This run uses the ASAP7 PDK with modified .lib files. The gates' delay, capacitance and power values were changed, so the results differ from those of the original ASAP7. The other PDK files (.lef, .gds, wire RC) are unchanged.

[config.mk]
export PLATFORM = asap7
export DESIGN_NAME = lifo_drain_streamer
export DESIGN_NICKNAME = d
export VERILOG_FILES = /design/src/rtl/lifo_pkg.sv /design/src/rtl/stream_skid_buf.sv /design/src/rtl/lifo_drain_streamer.sv
export SDC_FILE = /design/constraint.sdc
export NUM_CORES = 1
export LEC_CHECK = 0
export ABC_AREA = 1
export BC_NLDM_LIB_FILES = /design/modified/asap7sc7p5t_AO_RVT_FF_nldm_211120.lib /design/modified/asap7sc7p5t_INVBUF_RVT_FF_nldm_220122.lib /design/modified/asap7sc7p5t_OA_RVT_FF_nldm_211120.lib /design/modified/asap7sc7p5t_SIMPLE_RVT_FF_nldm_211120.lib /design/modified/asap7sc7p5t_SEQ_RVT_FF_nldm_220123.lib
export BUFFER_PORTS_ARGS = -buffer_cell BUFx2_ASAP7_75t_R
export CORE_UTILIZATION = 30
export CORNER = BC
export CTS_CLUSTER_SIZE = 25
export DETAILED_ROUTE_END_ITERATION = 16
export PLACE_DENSITY = 0.45
export SYNTH_ARGS = -nofsm -noshare
export SYNTH_HDL_FRONTEND = slang
export SYNTH_SLANG_ARGS = --single-unit
[constraint.sdc]
# times in ps, capacitances in fF
create_clock -name clk_i -period 180 [get_ports clk_i]
set_input_delay 18 -clock clk_i [delete_from_list [all_inputs] [get_ports clk_i]]
set_output_delay 18 -clock clk_i [all_outputs]
set_load 1 [all_outputs]
[src/rtl/lifo_pkg.sv]
// Shared defaults and state type for the lifo read-side drain logic.
package lifo_pkg;

    localparam int unsigned DWIDTH_DEF = 16;
    localparam int unsigned AWIDTH_DEF = 8;

    typedef enum logic [1:0] {
        IDLE  = 2'd0,
        DRAIN = 2'd1,
        DONE  = 2'd2
    } drain_state_t;

endpackage

[src/rtl/stream_skid_buf.sv]
// Two-entry registered stream buffer: write port in, valid/ready/data out.
// The writer is responsible for never writing into a full buffer that is not popping.
module stream_skid_buf #(
    parameter int unsigned DWIDTH = 16
) (
    input  logic              clk,
    input  logic              srst,
    input  logic              wr_en,
    input  logic [DWIDTH-1:0] wr_data,
    output logic              valid,
    input  logic              ready,
    output logic [DWIDTH-1:0] data,
    output logic [1:0]        occ
);

    logic [DWIDTH-1:0] mem [2];
    logic              head;
    logic              pop;
    logic              wr_idx;

    assign pop    = valid && ready;
    // With two entries the tail slot is head when occ is 0 or 2, the other slot when occ is 1.
    assign wr_idx = head ^ occ[0];
    assign valid  = (occ != 2'd0);
    assign data   = valid ? mem[head] : '0;

    always_ff @(posedge clk) begin
        if (srst) begin
            occ  <= 2'd0;
            head <= 1'b0;
        end else begin
            if (pop) begin
                head <= ~head;
            end
            occ <= occ + 2'(wr_en) - 2'(pop);
        end
    end

    always_ff @(posedge clk) begin
        if (wr_en) begin
            mem[wr_idx] <= wr_data;
        end
    end

    always_ff @(posedge clk) begin
        if (!srst && wr_en && !pop) begin
            assert (occ != 2'd2);
        end
    end

endmodule

[src/rtl/lifo_drain_streamer.sv]
// Pops the current lifo contents and re-emits them as one valid/ready packet with last.
module lifo_drain_streamer
    import lifo_pkg::*;
#(
    parameter int unsigned DWIDTH = DWIDTH_DEF,
    parameter int unsigned AWIDTH = AWIDTH_DEF
) (
    input  logic              clk_i,
    input  logic              srst_i,
    input  logic              start_i,
    output logic              busy_o,
    output logic              done_o,
    output logic              lifo_rdreq_o,
    input  logic [DWIDTH-1:0] lifo_q_i,
    input  logic              lifo_empty_i,
    input  logic [AWIDTH:0]   lifo_usedw_i,
    output logic [DWIDTH-1:0] data_o,
    output logic              valid_o,
    input  logic              ready_i,
    output logic              last_o
);

    localparam int unsigned CW = AWIDTH + 1;

    drain_state_t  state;
    drain_state_t  state_next;
    logic [CW-1:0] rem_req;
    logic [CW-1:0] rem_out;
    logic          inflight;
    logic          rdreq_c;
    logic          pop;
    logic [1:0]    occ;
    logic [2:0]    credit_used;
    logic [2:0]    credit_limit;

    stream_skid_buf #(
        .DWIDTH (DWIDTH)
    ) u_buf (
        .clk     (clk_i),
        .srst    (srst_i),
        .wr_en   (inflight),
        .wr_data (lifo_q_i),
        .valid   (valid_o),
        .ready   (ready_i),
        .data    (data_o),
        .occ     (occ)
    );

    assign pop          = valid_o && ready_i;
    assign last_o       = valid_o && (rem_out == CW'(1));
    assign lifo_rdreq_o = rdreq_c;

    // Buffered plus in-flight words, less this cycle's pop, must stay below the buffer depth.
    assign credit_used  = 3'(occ) + 3'(inflight);
    assign credit_limit = 3'd2 + 3'(pop);

    always_comb begin
        state_next = state;
        rdreq_c    = 1'b0;
        case (state)
            IDLE: begin
                if (start_i && !lifo_empty_i) begin
                    state_next = DRAIN;
                end
            end
            DRAIN: begin
                rdreq_c = (rem_req != '0) && !lifo_empty_i && (credit_used < credit_limit);
                if (pop && last_o) begin
                    state_next = DONE;
                end
            end
            DONE: begin
                state_next = IDLE;
            end
            default: begin
                state_next = IDLE;
            end
        endcase
    end

    always_ff @(posedge clk_i) begin
        if (srst_i) begin
            state    <= IDLE;
            rem_req  <= '0;
            rem_out  <= '0;
            inflight <= 1'b0;
            busy_o   <= 1'b0;
            done_o   <= 1'b0;
        end else begin
            state    <= state_next;
            inflight <= rdreq_c;
            busy_o   <= (state_next != IDLE);
            done_o   <= (state_next == DONE);
            if (state == IDLE && state_next == DRAIN) begin
                rem_req <= lifo_usedw_i;
                rem_out <= lifo_usedw_i;
            end else begin
                if (rdreq_c) begin
                    rem_req <= rem_req - CW'(1);
                end
                if (pop) begin
                    rem_out <= rem_out - CW'(1);
                end
            end
        end
    end

endmodule

[asap7_excerpts/config.mk]
# From asap7/config.mk (excerpt)
# A value set with ?= is a default, which the design's own settings replace.
export DONT_USE_CELLS          = *x1p*_ASAP7* *xp*_ASAP7*
export DONT_USE_CELLS          += SDF* ICG*
export PLACE_DENSITY ?= 0.60
export MIN_ROUTING_LAYER       ?= M2
export MIN_CLK_ROUTING_LAYER   ?= M4
export MAX_ROUTING_LAYER       ?= M7
[asap7_excerpts/tech.lef]
# From asap7/lef/asap7_tech_1x_201209.lef (excerpt)
LAYER M1
  TYPE ROUTING ;
  DIRECTION VERTICAL ;
  PITCH 0.036 ;
  WIDTH 0.018 ;
END M1
LAYER M2
  TYPE ROUTING ;
  DIRECTION HORIZONTAL ;
  WIDTH 0.018 ;
  PITCH 0.045 0.036 ;
END M2
LAYER M3
  TYPE ROUTING ;
  DIRECTION VERTICAL ;
  PITCH 0.036 ;
  WIDTH 0.018 ;
END M3
LAYER M4
  TYPE ROUTING ;
  DIRECTION HORIZONTAL ;
  PITCH 0.048 ;
  WIDTH 0.024 ;
END M4
LAYER M5
  TYPE ROUTING ;
  DIRECTION VERTICAL ;
  PITCH 0.048 ;
  WIDTH 0.024 ;
END M5
LAYER M6
  TYPE ROUTING ;
  DIRECTION HORIZONTAL ;
  PITCH 0.064 ;
  WIDTH 0.032 ;
END M6
LAYER M7
  TYPE ROUTING ;
  DIRECTION VERTICAL ;
  PITCH 0.064 ;
  WIDTH 0.032 ;
  TYPE ROUTING ;
  DIRECTION VERTICAL ;
END M7
# From asap7/lef/asap7sc7p5t_28_R_1x_220121a.lef (excerpt)
SITE asap7sc7p5t
  CLASS CORE ;
  SIZE 0.054 BY 0.270 ;
END asap7sc7p5t
[asap7_excerpts/setRC.tcl]
# From asap7/setRC.tcl (excerpt)
# kohm/um and fF/um, for estimates until the routed wires are extracted.
set_layer_rc -layer M2 -resistance 4.62311E-02 -capacitance 1.84542E-01
set_layer_rc -layer M3 -resistance 3.63251E-02 -capacitance 1.53955E-01
set_layer_rc -layer M4 -resistance 2.03083E-02 -capacitance 1.89434E-01
set_layer_rc -layer M5 -resistance 1.93005E-02 -capacitance 1.71593E-01
set_layer_rc -layer M6 -resistance 1.18619E-02 -capacitance 1.76146E-01
set_layer_rc -layer M7 -resistance 1.25311E-02 -capacitance 1.47030E-01
set_wire_rc -signal -resistance 3.23151E-02 -capacitance 1.73323E-01
set_wire_rc -clock -resistance 5.13971E-02 -capacitance 1.44549E-01
[asap7_excerpts/modified/cells.lib]
/* Modified .lib (not the original ASAP7 values) */
/* Excerpt of the modified library that the flow read. It holds, for a selection of cell families,
   the type with the most instances after synthesis. It also covers part of the worst setup path
   after layout. Delay tables are given for some arcs of that path, cut to the rows and columns near
   its slews and loads. Of an arc's conditions, only those that set its delay on the path are kept.
   The other tables are samples, cut to their first index points. All files have the units and
   conditions of the first. Other cells, attributes and tables are omitted. */
/* /design/modified/asap7sc7p5t_AO_RVT_FF_nldm_211120.lib (modified) */
library (asap7sc7p5t_AO_RVT_FF_nldm_211120) {
  delay_model : table_lookup;
  capacitive_load_unit (1,ff);
  leakage_power_unit : "1pW";
  time_unit : "1ps";
  voltage_unit : "1V";
  input_threshold_pct_fall : 50;
  input_threshold_pct_rise : 50;
  nom_voltage : 0.77;
  output_threshold_pct_fall : 50;
  output_threshold_pct_rise : 50;
  slew_lower_threshold_pct_fall : 10;
  slew_lower_threshold_pct_rise : 10;
  slew_upper_threshold_pct_fall : 90;
  slew_upper_threshold_pct_rise : 90;
  lu_table_template (delay_template_7x7_x1) {
    variable_1 : input_net_transition;
    variable_2 : total_output_net_capacitance;
  }
  power_lut_template (power_template_7x7_x1) {
    variable_1 : input_transition_time;
    variable_2 : total_output_net_capacitance;
  }
  cell (AO21x1_ASAP7_75t_R) {
    area : 0.08748;
    leakage_power () {
      value : 93.4972;
    }
    pin (Y) {
      direction : output;
      function : "(A1 * A2) + (B)";
      timing () {
        related_pin : "A1";
        timing_sense : positive_unate;
        timing_type : combinational;
        cell_rise (delay_template_7x7_x1) {
          index_1 ("5, 10, 20");
          index_2 ("0.72, 1.44");
          values ( \
            "9.59829, 11.369", \
            "10.2817, 12.0553", \
            "11.4133, 13.2193" \
          );
        }
      }
      internal_power () {
        related_pin : "B";
        when : "(!A1 * !A2)";
        rise_power (power_template_7x7_x1) {
          index_1 ("5, 10");
          index_2 ("0.72, 1.44");
          values ( \
            "0.155704, 0.163029", \
            "0.148228, 0.154255" \
          );
        }
      }
    }
    pin (A1) {
      direction : input;
      capacitance : 0.564207;
      rise_capacitance : 0.564207;
      fall_capacitance : 0.556553;
    }
    pin (A2) {
      direction : input;
      capacitance : 0.577097;
      rise_capacitance : 0.577097;
      fall_capacitance : 0.576941;
    }
    pin (B) {
      direction : input;
      capacitance : 0.577361;
      rise_capacitance : 0.570404;
      fall_capacitance : 0.577361;
    }
  }
}
/* /design/modified/asap7sc7p5t_INVBUF_RVT_FF_nldm_220122.lib (modified) */
library (asap7sc7p5t_INVBUF_RVT_FF_nldm_211120) {
  lu_table_template (delay_template_7x7_x1) {
    variable_1 : input_net_transition;
    variable_2 : total_output_net_capacitance;
  }
  cell (BUFx2_ASAP7_75t_R) {
    area : 0.0729;
    leakage_power () {
      value : 60.0152;
    }
    pin (Y) {
      direction : output;
      function : "A";
      timing () {
        related_pin : "A";
        timing_sense : positive_unate;
        timing_type : combinational;
        cell_fall (delay_template_7x7_x1) {
          index_1 ("5, 10");
          index_2 ("1.44, 2.88");
          values ( \
            "10.0463, 11.7041", \
            "11.2747, 12.9338" \
          );
        }
      }
    }
    pin (A) {
      direction : input;
      capacitance : 0.461634;
      rise_capacitance : 0.461634;
      fall_capacitance : 0.461365;
    }
  }
  cell (BUFx6f_ASAP7_75t_R) {
    area : 0.1458;
    pin (Y) {
      direction : output;
      function : "A";
      timing () {
        related_pin : "A";
        timing_sense : positive_unate;
        timing_type : combinational;
        cell_rise (delay_template_7x7_x1) {
          index_1 ("20, 40, 80, 160");
          index_2 ("5.76, 11.52, 23.04, 46.08");
          values ( \
            "12.7501, 14.9435, 19.0128, 26.8476", \
            "15.3909, 17.6393, 21.7072, 29.5795", \
            "18.8473, 21.1708, 25.2451, 33.0225", \
            "23.1229, 25.5769, 29.7208, 37.5825" \
          );
        }
      }
    }
    pin (A) {
      direction : input;
      capacitance : 1.06653;
      rise_capacitance : 1.06653;
      fall_capacitance : 1.0637;
    }
  }
  cell (INVx1_ASAP7_75t_R) {
    area : 0.04374;
    leakage_power () {
      value : 17.2866;
    }
    pin (Y) {
      direction : output;
      function : "!A";
      timing () {
        related_pin : "A";
        timing_sense : negative_unate;
        timing_type : combinational;
        cell_rise (delay_template_7x7_x1) {
          index_1 ("5, 10, 20");
          index_2 ("0.72, 1.44, 2.88");
          values ( \
            "3.7066, 5.11599, 7.87579", \
            "4.76141, 6.31614, 9.0635", \
            "6.25416, 8.31931, 11.5735" \
          );
        }
      }
    }
    pin (A) {
      direction : input;
      capacitance : 0.615344;
      rise_capacitance : 0.61531;
      fall_capacitance : 0.615344;
    }
  }
}
/* /design/modified/asap7sc7p5t_OA_RVT_FF_nldm_211120.lib (modified) */
library (asap7sc7p5t_OA_RVT_FF_nldm_211120) {
  lu_table_template (delay_template_7x7_x1) {
    variable_1 : input_net_transition;
    variable_2 : total_output_net_capacitance;
  }
  cell (OA211x2_ASAP7_75t_R) {
    area : 0.11664;
    leakage_power () {
      value : 57.1324;
    }
    pin (Y) {
      direction : output;
      function : "(A1 * B * C) + (A2 * B * C)";
      timing () {
        related_pin : "C";
        timing_sense : positive_unate;
        timing_type : combinational;
        when : "(A1 * A2 * B)";
        cell_fall (delay_template_7x7_x1) {
          index_1 ("5, 10");
          index_2 ("1.44, 2.88, 5.76");
          values ( \
            "17.372, 19.2308, 22.184", \
            "18.3492, 20.2165, 23.1779" \
          );
        }
      }
    }
    pin (A1) {
      direction : input;
      capacitance : 0.487049;
      rise_capacitance : 0.482975;
      fall_capacitance : 0.487049;
    }
    pin (A2) {
      direction : input;
      capacitance : 0.513377;
      rise_capacitance : 0.51306;
      fall_capacitance : 0.513377;
    }
    pin (B) {
      direction : input;
      capacitance : 0.393315;
      rise_capacitance : 0.393315;
      fall_capacitance : 0.387262;
    }
    pin (C) {
      direction : input;
      capacitance : 0.402535;
      rise_capacitance : 0.402535;
      fall_capacitance : 0.395228;
    }
  }
}
/* /design/modified/asap7sc7p5t_SIMPLE_RVT_FF_nldm_211120.lib (modified) */
library (asap7sc7p5t_SIMPLE_RVT_FF_nldm_250407) {
  lu_table_template (delay_template_7x7) {
    variable_1 : input_net_transition;
    variable_2 : total_output_net_capacitance;
  }
  power_lut_template (power_template_7x7) {
    variable_1 : input_transition_time;
    variable_2 : total_output_net_capacitance;
  }
  cell (AND2x2_ASAP7_75t_R) {
    area : 0.08748;
    cell_leakage_power : 47.5225;
    leakage_power () {
      value : 47.5225;
    }
    pin (Y) {
      direction : output;
      function : "(A * B)";
      timing () {
        related_pin : "A";
        timing_sense : positive_unate;
        timing_type : combinational;
        cell_rise (delay_template_7x7) {
          index_1 ("5, 10, 20");
          index_2 ("1.44, 2.88");
          values ( \
            "12.3142, 14.4228", \
            "13.1362, 15.2427", \
            "14.6031, 16.7208" \
          );
        }
      }
    }
    pin (A) {
      direction : input;
      capacitance : 0.407179;
      rise_capacitance : 0.407179;
      fall_capacitance : 0.39905;
    }
    pin (B) {
      direction : input;
      capacitance : 0.415448;
      rise_capacitance : 0.41482;
      fall_capacitance : 0.415448;
    }
  }
  cell (NAND2x1_ASAP7_75t_R) {
    area : 0.08748;
    cell_leakage_power : 39.4323;
    leakage_power () {
      value : 39.4323;
    }
    pin (Y) {
      direction : output;
      function : "(!A) + (!B)";
      timing () {
        related_pin : "B";
        timing_sense : negative_unate;
        timing_type : combinational;
        cell_fall (delay_template_7x7) {
          index_1 ("20, 40");
          index_2 ("0.72, 1.44, 2.88");
          values ( \
            "4.59115, 6.07479, 8.43252", \
            "5.49845, 7.48952, 10.6082" \
          );
        }
      }
    }
    pin (A) {
      direction : input;
      capacitance : 0.776866;
      rise_capacitance : 0.776866;
      fall_capacitance : 0.752623;
    }
    pin (B) {
      direction : input;
      capacitance : 0.777996;
      rise_capacitance : 0.776837;
      fall_capacitance : 0.777996;
    }
  }
  cell (NOR2x1_ASAP7_75t_R) {
    area : 0.08748;
    cell_leakage_power : 32.111;
    leakage_power () {
      value : 32.111;
    }
    pin (Y) {
      direction : output;
      function : "(!A * !B)";
      timing () {
        related_pin : "A";
        timing_sense : negative_unate;
        timing_type : combinational;
        cell_rise (delay_template_7x7) {
          index_1 ("5, 10, 20");
          index_2 ("0.72, 1.44, 2.88");
          values ( \
            "3.77544, 4.82658, 6.88248", \
            "4.45359, 5.53828, 7.60447", \
            "5.32726, 6.62052, 8.91638" \
          );
        }
      }
      internal_power () {
        related_pin : "B";
        rise_power (power_template_7x7) {
          index_1 ("5, 10, 20");
          index_2 ("0.72, 1.44, 2.88");
          values ( \
            "0.437083, 0.447184, 0.455308", \
            "0.425852, 0.434229, 0.445268", \
            "0.423868, 0.428118, 0.435158" \
          );
        }
      }
    }
    pin (A) {
      direction : input;
      capacitance : 0.795291;
      rise_capacitance : 0.768508;
      fall_capacitance : 0.795291;
    }
    pin (B) {
      direction : input;
      capacitance : 0.806059;
      rise_capacitance : 0.806059;
      fall_capacitance : 0.804628;
    }
  }
  cell (OR2x2_ASAP7_75t_R) {
    area : 0.08748;
    cell_leakage_power : 59.8074;
    leakage_power () {
      value : 59.8074;
    }
    pin (Y) {
      direction : output;
      function : "(A) + (B)";
      timing () {
        related_pin : "A";
        timing_sense : positive_unate;
        timing_type : combinational;
        cell_rise (delay_template_7x7) {
          index_1 ("5, 10");
          index_2 ("1.44, 2.88");
          values ( \
            "9.2844, 10.8154", \
            "10.2989, 11.8258" \
          );
        }
      }
    }
    pin (A) {
      direction : input;
      capacitance : 0.413366;
      rise_capacitance : 0.404288;
      fall_capacitance : 0.413366;
    }
    pin (B) {
      direction : input;
      capacitance : 0.41187;
      rise_capacitance : 0.41187;
      fall_capacitance : 0.411459;
    }
  }
  cell (XOR2x2_ASAP7_75t_R) {
    area : 0.16038;
    cell_leakage_power : 93.0548;
    leakage_power () {
      value : 93.0548;
    }
    pin (Y) {
      direction : output;
      function : "(A * !B) + (!A * B)";
      timing () {
        related_pin : "A";
        timing_sense : non_unate;
        timing_type : combinational;
        cell_rise (delay_template_7x7) {
          index_1 ("5, 10");
          index_2 ("1.44, 2.88, 5.76");
          values ( \
            "18.0726, 20.0952, 23.5384", \
            "19.2206, 21.2465, 24.6889" \
          );
        }
      }
    }
    pin (A) {
      direction : input;
      capacitance : 0.756828;
      rise_capacitance : 0.698226;
      fall_capacitance : 0.756828;
    }
    pin (B) {
      direction : input;
      capacitance : 0.822122;
      rise_capacitance : 0.822122;
      fall_capacitance : 0.817152;
    }
  }
}
/* /design/modified/asap7sc7p5t_SEQ_RVT_FF_nldm_220123.lib (modified) */
library (asap7sc7p5t_SEQ_RVT_FF_nldm_220123) {
  lu_table_template (delay_template_7x7) {
    variable_1 : input_net_transition;
    variable_2 : total_output_net_capacitance;
  }
  power_lut_template (passive_power_template_7x1) {
    variable_1 : input_transition_time;
  }
  cell (DFFHQNx1_ASAP7_75t_R) {
    area : 0.2916;
    leakage_power () {
      value : 150.698;
    }
    pin (QN) {
      direction : output;
      function : "IQN";
      timing () {
        related_pin : "CLK";
        timing_sense : non_unate;
        timing_type : rising_edge;
        cell_rise (delay_template_7x7) {
          index_1 ("10, 20");
          index_2 ("2.88, 5.76, 11.52, 23.04");
          values ( \
            "31.2913, 37.7786, 49.1183, 70.6986", \
            "33.1362, 39.61, 50.9395, 72.5265" \
          );
        }
      }
    }
    pin (CLK) {
      direction : input;
      capacitance : 0.53767;
      rise_capacitance : 0.532972;
      fall_capacitance : 0.53767;
      internal_power () {
        when : "(!D * !QN)";
        fall_power (passive_power_template_7x1) {
          index_1 ("5, 10, 20");
          values ( \
            "0.934321, 0.926779, 0.920067" \
          );
        }
      }
    }
    pin (D) {
      direction : input;
      capacitance : 0.639991;
      rise_capacitance : 0.639991;
      fall_capacitance : 0.637834;
    }
    ff (IQN,IQNN) {
      clocked_on : "CLK";
      next_state : "!D";
    }
  }
}
The following results are with the modified .lib, not the original.
# After elaboration in Yosys (flattened, before gate mapping)
# Memory sizes are Yosys's and may differ from the RTL's. A register that Yosys moved wholly into a read port is not among the register bits.
# Cells that the tools add are included.
[totals]
inputBits = 30
output_inout_bits = 21
reg_bits = 26
mem_count = 1
mem_bits_rw = 32
[classes]
n_mux = 13
bitwise = 2
add_sub_neg = 6
eq_ne = 4
magnitude_cmp = 1
n_reduce_logical = 14
[mem_list]
columns = ["name", "depth", "width", "rd", "rd_ports_with_merged_regs", "write_ports", "line", "source"]
rows = [
  ["u_buf.mem", 2, 16, 1, 1, 1, "stream_skid_buf.sv:16", "logic [DWIDTH-1:0] mem [2];"],
]
[ops]
columns = ["cell", "n"]
rows = [
  ["$mux 9", 4],
  ["$sub 9x1->9 const B", 2],
  ["$mux 16", 1],
  ["$eq 9x1->1 const B", 1],
  ["$reduce_bool 9->1", 1],
  ["$reduce_bool 2->1", 4],
  ["$logic_and 1x1->1", 7],
  ["$mux 1", 5],
  ["$eq 2x1->1 const B", 2],
  ["$mux 2", 2],
  ["$pmux 2 s2", 1],
  ["$add 2x1->3", 1],
  ["$add 2x1->3 const A", 1],
  ["$lt 3x3->1", 1],
  ["$add 2x1->2", 1],
  ["$eq 2x2->1 const B", 1],
  ["$logic_not 2->1", 1],
  ["$sub 2x1->2", 1],
  ["$logic_not 1->1", 1],
  ["$not 1->1", 1],
  ["$xor 1x1->1", 1],
]

# Longest topological paths before layout
[depth]
word_depth = 8
depth_mapped = 9
ltp_nobuf = 9

# Cells and area by module
# A second synthesis with hierarchy kept.
[hier_totals]
hier_cells = 393
hier_area_um2 = 49.149
[modules_own_cells]
columns = ["module", "n_inst", "cells_per_inst", "area_each_um2", "seq_area_each_um2"]
rows = [
  ["lifo_drain_streamer", 1, 208, 25.063, 6.415],
  ["stream_skid_buf", 1, 185, 24.086, 10.498],
]

# Least setup slack after synthesis
# Ideal clock, no wire load.
[synth_path]
path_type = "register to register"
from = "reg u_buf.occ[0]"
to = "reg rem_req[0]"
path_stages_with_launch = 9
setup_time_ps = 10.5
arrival_time_ps = 96.8
required_ps = 169.5
slack_ps = 72.7
cell_sequence = "DFFHQNx1 > INVx2 > NAND3x1 > NAND3x1 > OAI21x1 > INVx5 > NOR2x2 > NOR2x2 > NOR2x2"
[synth_between]
elab_chain_len = 8
elab_cells_between_ends = 15
classes_between = "2 x add/sub; 1 x order compare; 1 x eq/ne; 4 x mux; 7 x reduce/logical"
[synth_rtl]
columns = ["element", "line", "source"]
rows = [
  ["from (decl)", "stream_skid_buf.sv:13", "output logic [1:0] occ"],
  ["from (signal assigned)", "stream_skid_buf.sv:35", "occ <= occ + 2'(wr_en) - 2'(pop);"],
  ["parallel branches: the longest is 8 deep, another holds $add 2x1->3", "-", ""],
  ["to (signal assigned)", "lifo_drain_streamer.sv:95", "rem_req <= lifo_usedw_i;"],
  ["to (signal assigned)", "lifo_drain_streamer.sv:99", "rem_req <= rem_req - CW'(1);"],
  ["to (decl)", "lifo_drain_streamer.sv:27", "logic [CW-1:0] rem_req;"],
]
# Parallel ways; which one is timed is not known.
# A chain may end at the register's enable or synchronous reset.

# Use of the excerpt's cells after synthesis
[synth_cells_by_type]
columns = ["cell", "n", "total_area_um2"]
rows = [
  ["NOR2x1", 75, 6.561],
  ["DFFHQNx1", 59, 17.204],
  ["AO21x1", 43, 3.762],
  ["INVx1", 41, 1.793],
  ["NAND2x1", 40, 3.499],
  ["OA211x2", 19, 2.216],
  ["XOR2x2", 9, 1.443],
  ["BUFx2", 9, 0.656],
  ["AND2x2", 7, 0.612],
  ["OR2x2", 2, 0.175],
  ["BUFx6f", 1, 0.146],
  ["other types (17)", 74, 9.375],
  ["all cells", 379, 47.443],
]

# Worst setup path after layout, arc by arc
# With extracted wires. A load is pins plus wire; the timer also models wire resistance, so a delay can differ from the table's value at that load.
[layout_launch]
path_type = "register to output"
launch_clk_at_ps = 33.4
[layout_arcs]
columns = ["cell", "pins", "edges", "wire_delay_in_ps", "input_slew_ps", "output_load_fF", "arc_delay_ps", "t_out_ps"]
rows = [
  ["DFFHQNx1", "CLK -> QN", "rise -> rise", 0.0, 12.9, 10.25, 46.3, 79.6],
  ["BUFx6f", "A -> Y", "rise -> rise", 1.4, 50.9, 15.50, 17.6, 98.7],
  ["NAND2x1", "B -> Y", "rise -> fall", 4.9, 22.2, 0.48, 4.2, 107.7],
  ["OA211x2", "C -> Y", "fall -> fall", 0.0, 5.2, 0.99, 16.8, 124.6],
  ["BUFx2", "A -> Y", "fall -> fall", 0.1, 6.4, 1.20, 10.1, 134.8],
]
[layout_path_end]
arrival_time_ps = 134.9
required_ps = 162.0
slack_ps = 27.1

The following results are with the modified .lib, not the original.
==> flow_summary.yaml <==
outcome:
  status: "completed"
power:
  p_per_area_nw_per_um2: 34200
  vdd_drop_max_uv: 6210
  power_frac_clock_pct: 23.1
  p_seq_share_pct: 50.5
  p_sw_share_pct: 26.6
  p_int_mw: 1.42
  pwr-share-comb_pct: 26.3
  power_leakage_nw: 26.5
  power_switching_mw: 0.515
worst_setup_path:
  crit_type: "reg2out"
  r2r-start: "state[0]$_SDFF_PP0_"
  max_stage_delay_ps: 46
  crit_family: "flip-flops"
  worstRegToRegCells: 6
  crit_slowest_cell: "DFFHQNx1"
  path_cells: "BUFx6f > NAND2x1 > OA211x2 > BUFx2"
  worst_r2r_endpoint: "rem_out[6]$_SDFFE_PP0P_"
  worstPathMaxFanout: 20
  reg2reg_slack_ps: 62
  worstSetupEndpointType: "primary output"
  cp.buffers_inverters: 2
  required_ps: 162
  cp-start-kind: "flip-flop"
  arrival_ps: 135
timing:
  period_needed_ps: 153
  setup_violations: 0
  finalHoldViolations: 0
  fmaxAchievable_mhz: 6540
  worst-slew-pin-transition_ps: 60.6
  drv_slew: 0
  setup_total_negative_slack_ps: 0
  fin_crit_sh_pct: 85.0
  grt_setup_unrepaired: "false"
  skew_ps: 2.08
  relSlewSlack_pct: 81.1
  timing.final.ws_setup_ps: 27.1
worst_hold_path:
  whs_path_depth: 5
  worstHoldEndpoint: "rem_req[3]$_SDFFE_PP0P_"
  timing.hold.worst.class: "in2reg"
  hold_start: "lifo_usedw_i[3]"
global_route:
  busiest_layer: "M2"
  grt_overflow: 0
  m3_usage_pct: 9.51
  grt_start_max_net_pins: 33
  first_global_vias: 2979
  track_usage_pct: 5.40
  grt_use_m2_pct: 12.8
  grt_pass1_wl_mm: 1.42
  grt.m4_usage_pct: 1.57
die:
  dieArea_um2: 212
  fp-row-count: 46
  die_w_um: 14.6
  dieHeight_um: 14.6
  core-area_um2: 156
  initial_core_util_pct: 30.5
  ioPinCount: 51
cells_and_area:
  final_cell_mix: "75 x NOR2x1, 71 x BUFx2, 59 x DFFHQNx1, 43 x AO21x1, 41 x INVx1"
  fin_util_pct: 36.4
  final_common_cell: "NOR2x1"
  fin_nets: 479
  synthToLayoutAreaGrowth_pct: 19.3
  diodes: 0
  drive_above_1_share_pct: 34.1
synthesis:
  syn_nets: 409
  ys_seq_elements: 59
  syn_area_um2: 47.4
  synth_warnings: 1
  synth.avg_cell_area_um2: 0.125
  ys_seq_area_share_pct: 36.3
  yosysUniqueCellTypes: 28
  syn_inst: 379
place:
  globalplace.congestion: 0.533
  io_buffers: 50
  dp_hpwl_um: 642
  pre_cts_ws_ps: 59.1
detailed_routing:
  drc: 0
  wl_per_cell_um: 1.58
  wl_m3_um: 378
  drt-total-wl_um: 864
  viasPerCell: 5.58
  drt-initial-drc-count: 31
  detail-route-antenna-nets: 0
  firstDrtPassIters: 2
  vias: 3049
  wl_m4_um: 36
  m2Wirelength_um: 408
job:
  maxCapViolCount: 0
clocking:
  clockBufferDepth: 2
  cts_buffers: 9
  cts-root-buf: "BUFx4"
  clkTransAtPathRegs_ps: 13
  cts_tree: "built"
  htreeDepth: 3
  clk_latency_ps: 34
  cts.sinks: 59
  cts.repair.resized: 0
[repair_timing]
action,in CTS,in global routing
setup buffers,0,0
hold endpoints to repair,37,0
hold buffers,21,0
[tightest hold or removal path, delay by kind of cell]
kind | cells | cell delay (ps)
and+or+nand+nor | 2 | 9
AOI/OAI and AO/OA | 2 | 9
buffers and inverters | 1 | 8
[cell type report]
class | count | area, um2
clock inverter | 5 | 0.671
sequential | 59 | 17.2
tap | 92 | 2.68
inverter | 48 | 2.30
multi-input combinational | 257 | 26.7
clock buffer | 11 | 1.59
fill | 791 | 99.0
timing repair buffer | 74 | 5.50
[Yosys cell counts, drive strengths merged]
cell / instances / area share [%]
OR2: 2 / 0.37
DFFHQN: 59 / 36
BUF: 15 / 2.7
NAND3: 4 / 1.4
INV: 48 / 4.9
NOR2: 84 / 17
OAI22: 1 / 0.31
AO21: 43 / 7.9
AND2: 8 / 1.6
OA211: 19 / 4.7
AND3: 3 / 0.55
OA21: 7 / 1.5
XOR2: 10 / 3.4
NOR3: 11 / 4.3
OAI21: 13 / 3.2
NAND2: 42 / 8.0
AOI21: 10 / 2.5
[power by group through the flow]
stage               Clock, mW  Combinational, mW  Sequential [mW]
floorplan                   0              0.452            0.992
global placement            0              0.503             1.00
detailed placement          0              0.503             1.00
CTS                     0.459              0.515            0.981
global route            0.474              0.542            0.987
finish                  0.448              0.511            0.980
[metrics by stage]
stage / power [mW] / instance area (um2) / hold WS (ps) / std cells
after floorplan: 1.44 / 47.4 / 21.3 / 379
after global placement: 1.50 / 52.8 / 30.9 / 509
after detailed placement: 1.50 / 52.8 / 30.9 / 509
after CTS: 1.95 / 56.6 / 0.316 / 546
after global routing: 2.00 / 56.6 / 0.391 / 546
final: 1.94 / 56.6 / 1.82 / 546
[state kept, by name, indices dropped and copies added (netlist names), named ones only]
register    cells
inflight        1
rem_out         9
rem_req         9
busy_o          1
state           2
u_buf.occ       2
u_buf.head      1
u_buf.mem      32
done_o          1
[per-layer routing]
layer  up-vias  share of wire (%)
M7           -                  0
M6           0                  0
M5           0                4.7
M4          46                4.2
M3          87                 44
M2        1571                 47
M1        1345                  -
[logic make-up (layout without fill, tap and decap cells)]
kind of cell	after synthesis	after routing	share of synthesized area, %
xor+xnor	10	10	3.41
flops	59	59	36.3
compound gates	93	93	20.1
simple gates	154	154	32.7
buf+inv	63	138	7.53
[worst max path at each step]
stage / endpoint / from / depth (start not counted)
floorplan: rem_req[0]$_SDFFE_PP0P_ / u_buf.occ[0]$_SDFF_PP0_ / 8
global placement: rem_out[6]$_SDFFE_PP0P_ / lifo_empty_i / 8
detailed placement: rem_out[6]$_SDFFE_PP0P_ / lifo_empty_i / 8
CTS: last_o / u_buf.occ[0]$_SDFF_PP0_ / 5
global route: last_o / u_buf.occ[0]$_SDFF_PP0_ / 5
finish: data_o[12] / flip-flop / 4
(Power assumes the default switching activity.)
